==> src/rtl/tank_access.sv <==
`default_nettype none
// ============================================================================
// Module  : tank_access
// Purpose : Serial delay-line (tank) controller: recirculates the line and
//           performs single-slot read / read-before-write transfers.
// Revision: 1.0
// ============================================================================
module tank_access #(
  parameter int WORD_BITS = 18,
  parameter int WORDS     = 32,
  parameter int ADDR_W    = 5
) (
  input  logic                 clk,
  input  logic                 rst_n,
  input  logic                 tank_out,
  output logic                 tank_in,
  input  logic                 req,
  input  logic                 we,
  input  logic [ADDR_W-1:0]    addr,
  input  logic [WORD_BITS-1:0] wdata,
  output logic [WORD_BITS-1:0] rdata,
  output logic                 ack,
  output logic                 busy
);

  localparam int                  c_bit_w     = (WORD_BITS > 1) ? $clog2(WORD_BITS) : 1;
  localparam logic [c_bit_w-1:0]  c_last_bit  = c_bit_w'(WORD_BITS - 1);
  localparam logic [ADDR_W-1:0]   c_last_word = ADDR_W'(WORDS - 1);

  typedef enum logic [1:0] {
    S_IDLE = 2'd0,
    S_WAIT = 2'd1,
    S_XFER = 2'd2,
    S_DONE = 2'd3
  } state_t;

  state_t                 r_state;
  state_t                 w_state_nxt;
  logic [c_bit_w-1:0]     r_bit_cnt;
  logic [ADDR_W-1:0]      r_word_cnt;
  logic                   r_tank_in;
  logic [WORD_BITS-1:0]   r_rdata;
  logic                   r_we_q;
  logic [ADDR_W-1:0]      r_addr_q;
  logic [WORD_BITS-1:0]   r_wdata_q;
  logic                   w_proc;
  logic                   w_slot_start;
  logic                   w_last_bit;

  assign w_last_bit   = (r_bit_cnt == c_last_bit);
  assign w_slot_start = (r_word_cnt == r_addr_q) && (r_bit_cnt == '0);

  // w_proc marks a cycle in which the current tank bit belongs to the target slot
  always_comb begin
    w_state_nxt = r_state;
    w_proc      = 1'b0;
    case (r_state)
      S_IDLE: begin
        if (req) begin
          w_state_nxt = S_WAIT;
        end
      end
      S_WAIT: begin
        if (w_slot_start) begin
          w_proc      = 1'b1;
          w_state_nxt = S_XFER;
        end
      end
      S_XFER: begin
        w_proc = 1'b1;
        if (w_last_bit) begin
          w_state_nxt = S_DONE;
        end
      end
      S_DONE: begin
        w_state_nxt = S_IDLE;
      end
      default: begin
        w_state_nxt = S_IDLE;
      end
    endcase
  end

  always_ff @(posedge clk or negedge rst_n) begin
    if (!rst_n) begin
      r_state <= S_IDLE;
    end else begin
      r_state <= w_state_nxt;
    end
  end

  // Free-running slot position; it defines which slot is at tank_out each cycle
  always_ff @(posedge clk or negedge rst_n) begin
    if (!rst_n) begin
      r_bit_cnt  <= '0;
      r_word_cnt <= '0;
    end else begin
      if (w_last_bit) begin
        r_bit_cnt <= '0;
        if (r_word_cnt == c_last_word) begin
          r_word_cnt <= '0;
        end else begin
          r_word_cnt <= r_word_cnt + ADDR_W'(1);
        end
      end else begin
        r_bit_cnt <= r_bit_cnt + c_bit_w'(1);
      end
    end
  end

  always_ff @(posedge clk or negedge rst_n) begin
    if (!rst_n) begin
      r_we_q    <= 1'b0;
      r_addr_q  <= '0;
      r_wdata_q <= '0;
    end else if ((r_state == S_IDLE) && req) begin
      r_we_q    <= we;
      r_addr_q  <= addr;
      r_wdata_q <= wdata;
    end
  end

  // The old bit is always captured, so a write also returns the previous word
  always_ff @(posedge clk or negedge rst_n) begin
    if (!rst_n) begin
      r_tank_in <= 1'b0;
      r_rdata   <= '0;
    end else if (w_proc) begin
      r_rdata[r_bit_cnt] <= tank_out;
      r_tank_in          <= r_we_q ? r_wdata_q[r_bit_cnt] : tank_out;
    end else begin
      r_tank_in <= tank_out;
    end
  end

  assign tank_in = r_tank_in;
  assign rdata   = r_rdata;
  assign ack     = (r_state == S_DONE);
  assign busy    = (r_state != S_IDLE);

endmodule
`default_nettype wire

==> config.mk <==
export PLATFORM = asap7
export DESIGN_NAME = tank_access
export DESIGN_NICKNAME = d
export VERILOG_FILES = /design/src/rtl/tank_access.sv
export SDC_FILE = /design/constraint.sdc
export NUM_CORES = 1
export LEC_CHECK = 0
export BUFFER_PORTS_ARGS = -buffer_cell BUFx2_ASAP7_75t_R
export CORE_MARGIN = 1.2
export CORE_UTILIZATION = 62
export CORNER = TC
export DETAILED_ROUTE_END_ITERATION = 7
export PLACE_DENSITY = 0.87
export SETUP_SLACK_MARGIN = 20.0
export SYNTH_ARGS = -nofsm -noshare
export SYNTH_HDL_FRONTEND = slang
export SYNTH_SLANG_ARGS = --single-unit
==> constraint.sdc <==
# times in ps, capacitances in fF
create_clock -name clk -period 750 [get_ports clk]
set_input_delay 75 -clock clk [delete_from_list [all_inputs] [get_ports clk]]
set_output_delay 75 -clock clk [all_outputs]
set_load 2 [all_outputs]
Word-level counts from Yosys, hierarchy flattened. Cells that the tools add are included. Widths: inputs -> output; s select.

Logic and storage cells: 43. Register bits after elaboration: 55. Output and inout bits: 21.

Add/subtract/negate cells: 2. Reduce and logical (&&, ||, !) cells: 7. Muxes and demuxes: 15. Eq/ne operators: 9. Order comparisons: 2.

Operators by type and width (count): $bwmux 18 (1); $add 5x1->5 const B (2); $eq 5x5->1 const B (2); $mux 5 (2); $pmux 2 s4 (1); $lt 5x6->1 const B (1); $mux 2 (3); $ne 2x2->1 const B (3); $bmux 1 s5 (1); $demux 1 s5 (1); $eq 5x5->1 (1); $ge 5x1->1 const B (1); $logic_not 5->1 (1); $mux 1 (5); $eq 2x2->1 const B (2); $logic_and 1x1->1 (3); $reduce_and 3->1 (1); $eq 2x1->1 const B (1); $logic_not 2->1 (1); $pmux 1 s2 (1); $reduce_bool 2->1 (1).

Depth between registers and ports, before layout.
Depth in word-level cells: 5. Mapped depth: 8. Gate-level depth less buffers: 6.

Least setup slack after synthesis. Ideal clock, no wire load.

Path kind: register to register. Start point: register r_bit_cnt[1]. End point: register r_word_cnt[4]. Cell stages (with the launch flop): 6. Path buffers: 0. Setup time: 18.9 ps. Path slack: 470.1 ps. Period minus slack after synthesis: 279.9 ps. Data required time: 731.1 ps. Arrival: 261.0 ps. Path through: DFFASRHQNx1 > INVx1 > OR4x1 > OR4x1 > OR2x2 > XOR2x2.

Longest elaborated chain between the ends: 1.

RTL lines: start, declared (line 39) `logic [c_bit_w-1:0] r_bit_cnt;`; start signal, assigned (line 106) `r_bit_cnt <= r_bit_cnt + c_bit_w'(1);`; $eq 5x5->1 (line 50) `assign w_last_bit = (r_bit_cnt == c_last_bit);`; end signal, assigned (line 103) `r_word_cnt <= r_word_cnt + ADDR_W'(1);`; end, declared (line 40) `logic [ADDR_W-1:0] r_word_cnt;`.

Every way passes these cells. A chain may end at the register's enable or synchronous reset.

Worst setup path after layout. Ends and elaborated chain as after synthesis.

==> run_summary.xml <==
<?xml version="1.0" encoding="UTF-8"?>
<metrics>
  <group name="synthesis">
    <metric name="post_synth_num_cell_types" unit="">35</metric>
    <metric name="postSynthRegisterBits" unit="">55</metric>
    <metric name="synth_common_cells" unit="">DFFASRHQNx1_ASAP7_75t_R, AO21x1_ASAP7_75t_R, NOR2x1_ASAP7_75t_R, INVx1_ASAP7_75t_R</metric>
    <metric name="ys.flop_type" unit="">DFFASRHQNx1_ASAP7_75t_R</metric>
    <metric name="synth_seq_area_share" unit="">0.4767</metric>
    <metric name="synthesized_instance_count" unit="">298</metric>
    <metric name="syn_avg_cell_area" unit="um^2">0.1468</metric>
    <metric name="post_synth_instance_area" unit="um^2">43.74</metric>
    <metric name="yosys.area.top_type" unit="">DFFASRHQNx1_ASAP7_75t_R</metric>
    <metric name="synth_area_leaders" unit="">DFFASRHQNx1_ASAP7_75t_R, AO21x1_ASAP7_75t_R, NOR2x1_ASAP7_75t_R</metric>
    <metric name="synth.most_common_cell" unit="">DFFASRHQNx1_ASAP7_75t_R</metric>
    <metric name="portion_of_synthesized_cell_area_occupied_by_the_leading_cell_type" unit="">0.4767</metric>
    <metric name="yosysWarningCount" unit="">1</metric>
    <metric name="async_flop_share" unit="">1.000</metric>
  </group>
  <group name="worst_setup_path">
    <metric name="setup.reg_to_reg.worst_slack" unit="ps">355</metric>
    <metric name="worstPathArrival" unit="ps">435</metric>
    <metric name="end_kind" unit="">flop</metric>
    <metric name="critical_path.startpoint_type" unit="">flop</metric>
    <metric name="critical_path_required" unit="ps">791</metric>
    <metric name="path_class" unit="">reg -&gt; reg</metric>
    <metric name="cp_max_fo" unit="">22</metric>
  </group>
  <group name="cells_and_area">
    <metric name="layout-drive-gt1-share" unit="">0.2864</metric>
    <metric name="regArea" unit="um^2">20.85</metric>
    <metric name="nets" unit="">418</metric>
    <metric name="areaGrowthSynthToFinish" unit="%">15.33</metric>
    <metric name="multi_input_area" unit="um^2">19.79</metric>
    <metric name="final_cell_area" unit="um^2">50.45</metric>
    <metric name="fillerInstances" unit="">357</metric>
    <metric name="count_of_antenna_diodes_in_the_layout" unit="">0</metric>
  </group>
  <group name="floorplanning">
    <metric name="io-pin-count" unit="">49</metric>
    <metric name="dieWidth" unit="um">10.80</metric>
    <metric name="core_area" unit="um^2">67.36</metric>
    <metric name="rows" unit="">30</metric>
    <metric name="die_height" unit="um">10.80</metric>
    <metric name="initial_core_util" unit="">0.6493</metric>
    <metric name="floorplan.die_area" unit="um^2">116.6</metric>
  </group>
  <group name="timing">
    <metric name="grt_setup_unrepaired" unit="">false</metric>
    <metric name="maximum_achievable_frequency" unit="MHz">2535</metric>
    <metric name="hold_slack" unit="ps">27.56</metric>
    <metric name="setup_viol" unit="">0</metric>
    <metric name="finalHoldViolCount" unit="">0</metric>
    <metric name="worst_slew_margin_rel" unit="">0.2479</metric>
    <metric name="setup_slack" unit="ps">355.4</metric>
    <metric name="min_period_over_period" unit="">0.5261</metric>
    <metric name="final.setup.tns" unit="ps">0</metric>
    <metric name="report.final.slew_viol_count" unit="">0</metric>
    <metric name="worstMarginPinSlew" unit="ps">240.7</metric>
    <metric name="fin_worst_skew" unit="ps">6.531</metric>
    <metric name="layout_min_cycle_time" unit="ps">394.6</metric>
  </group>
  <group name="placed_design">
    <metric name="port_buffers" unit="">48</metric>
    <metric name="dpl-instance-area" unit="um^2">49.73</metric>
    <metric name="place.gp.congestion" unit="">0.5848</metric>
    <metric name="hpwl" unit="um">573.5</metric>
    <metric name="post-place-ws" unit="ps">368.1</metric>
  </group>
  <group name="pwr">
    <metric name="clock_power_share" unit="">0.234</metric>
    <metric name="comb_power_share" unit="">0.240</metric>
    <metric name="internal_power" unit="uW">119.5</metric>
    <metric name="power_leakage" unit="uW">0.03560</metric>
    <metric name="swShare" unit="">0.3031</metric>
    <metric name="power_frac_seq" unit="">0.525</metric>
    <metric name="ir_worst_vdd" unit="uV">1162</metric>
    <metric name="power.net_switching" unit="uW">51.96</metric>
    <metric name="powerDensity" unit="mW/mm^2">3399</metric>
  </group>
  <group name="route">
    <metric name="first_iter_violations" unit="">118</metric>
    <metric name="drt-pass1-iter-count" unit="">3</metric>
    <metric name="drtAntennaViolNets" unit="">0</metric>
    <metric name="drc_errors" unit="">0</metric>
    <metric name="routed-via-count" unit="">2938</metric>
    <metric name="wl" unit="um">760</metric>
    <metric name="avgRoutedWirePerCell" unit="um">1.685</metric>
    <metric name="drt-vias-per-instance" unit="">6.514</metric>
  </group>
  <group name="clocking">
    <metric name="cts-resized-gates" unit="">0</metric>
    <metric name="clk_pin_slew" unit="ps">47</metric>
    <metric name="clkLatencyLatePin" unit="ps">58</metric>
    <metric name="post-cts-setup-buffers" unit="">0</metric>
    <metric name="cts_tree" unit="">built</metric>
    <metric name="cts-htree-levels" unit="">2</metric>
    <metric name="max-clock-path-buffers" unit="">2</metric>
    <metric name="cts-buffers-inserted" unit="">5</metric>
    <metric name="clock-root-buffer" unit="">BUFx2_ASAP7_75t_R</metric>
    <metric name="post_cts_hold_buffer_count" unit="">0</metric>
    <metric name="cts_num_sinks" unit="">55</metric>
  </group>
  <group name="outcome">
    <metric name="outcome" unit="">complete, no violations</metric>
  </group>
  <group name="run">
    <metric name="maxCapViolations" unit="">0</metric>
  </group>
  <group name="grt">
    <metric name="global_route_wire_length_before_repair" unit="um">1271</metric>
    <metric name="grt_use_total" unit="">0.08335</metric>
    <metric name="pin_count_of_the_biggest_net_entering_global_routing" unit="">56</metric>
    <metric name="globalRouteOverflowTotal" unit="">0</metric>
    <metric name="number_of_global_route_vias_before_repair" unit="">2766</metric>
  </group>
  <group name="min_path">
    <metric name="min-delay-path-class" unit="">in -&gt; reg</metric>
  </group>
</metrics>
## power groups by stage
| stage | sequential [uW] | clock (uW) | combinational (uW) |
|---|---|---|---|
| CTS | 90.1 | 40.8 | 41.1 |
| finish | 90.1 | 40.2 | 41.2 |
| global placement | 92.6 | 0 | 40.1 |
| detailed placement | 92.5 | 0 | 40.9 |
| floorplan | 90.7 | 0 | 34.8 |
| global route | 90.9 | 43.3 | 43.6 |
## final cells by class
class | instances | share of cell area
multi-input combinational | 194 | 0.3922
sequential | 55 | 0.4133
clock buffer | 8 | 0.01416
timing repair buffer | 49 | 0.07110
inverter | 30 | 0.02688
tap | 60 | 0.03468
tie | 55 | 0.04769
## layer usage
layer  wire length (um)  global-route usage  vias up
M1                    -                   -     1132
M2                  262              0.1906     1575
M7                    0                   0        -
M3                  381              0.1680      204
M5                   22             0.02021        0
M6                    0                   0        0
M4                   93             0.02835       27
## sequential cells by signal, indices dropped and copies added (netlist names)
signal,flops
r_addr_q,5
r_bit_cnt,5
r_state,2
r_wdata_q,18
r_we_q,1
r_word_cnt,5
rdata,18
tank_in,1
## worst paths after layout
kind / start / to / cells past startpoint
min reg2reg: rdata[0] / rdata[0] / 1
min: wdata[4] / r_wdata_q[4] / 2
max in group asynchronous: rst_n / tank_in / 1
max reg2reg: r_bit_cnt[1] / r_word_cnt[4] / 5
max: r_bit_cnt[1] / r_word_cnt[4] / 5
min in group asynchronous: rst_n / r_addr_q[3] / 1
## worst max-delay path, stage by stage, from the launching register on
cell and delay (ps):
DFFASRHQNx1_ASAP7_75t_R 134, INVx1_ASAP7_75t_R 65, OR4x1_ASAP7_75t_R 67, OR4x1_ASAP7_75t_R 49
OR2x2_ASAP7_75t_R 27, XOR2x2_ASAP7_75t_R 33
## cell families after synthesis
kind of cell / synth area share
XOR/XNOR: 0.05900
buffers and inverters: 0.07000
AO/OA/AOI/OAI: 0.1790
other: 0.001000
AND/OR/NAND/NOR: 0.2143
flip-flops: 0.4767
## through the flow
stage	util	total power (uW)	instances
finish	0.7489	171.5	451
global route	0.7489	177.9	451
CTS	0.7489	172.0	451
detailed placement	0.7383	133.5	443
global placement	0.7383	132.7	443
floorplan	-	125.6	352
## placed cells by master (no fill, tap or decap), types with 9 or more instances in the layout
cell type / Yosys / routed
OA211x2_ASAP7_75t_R: 9 / 9
OR4x1_ASAP7_75t_R: 11 / 11
TIEHIx1_ASAP7_75t_R: 1 / 55
DFFASRHQNx1_ASAP7_75t_R: 55 / 55
BUFx2_ASAP7_75t_R: 9 / 55
NOR2x1_ASAP7_75t_R: 31 / 31
NAND2x1_ASAP7_75t_R: 11 / 11
XOR2x2_ASAP7_75t_R: 9 / 9
OR3x1_ASAP7_75t_R: 11 / 11
AO21x1_ASAP7_75t_R: 47 / 47
INVx1_ASAP7_75t_R: 28 / 28
Note: power is estimated with default switching activity, not from simulation.
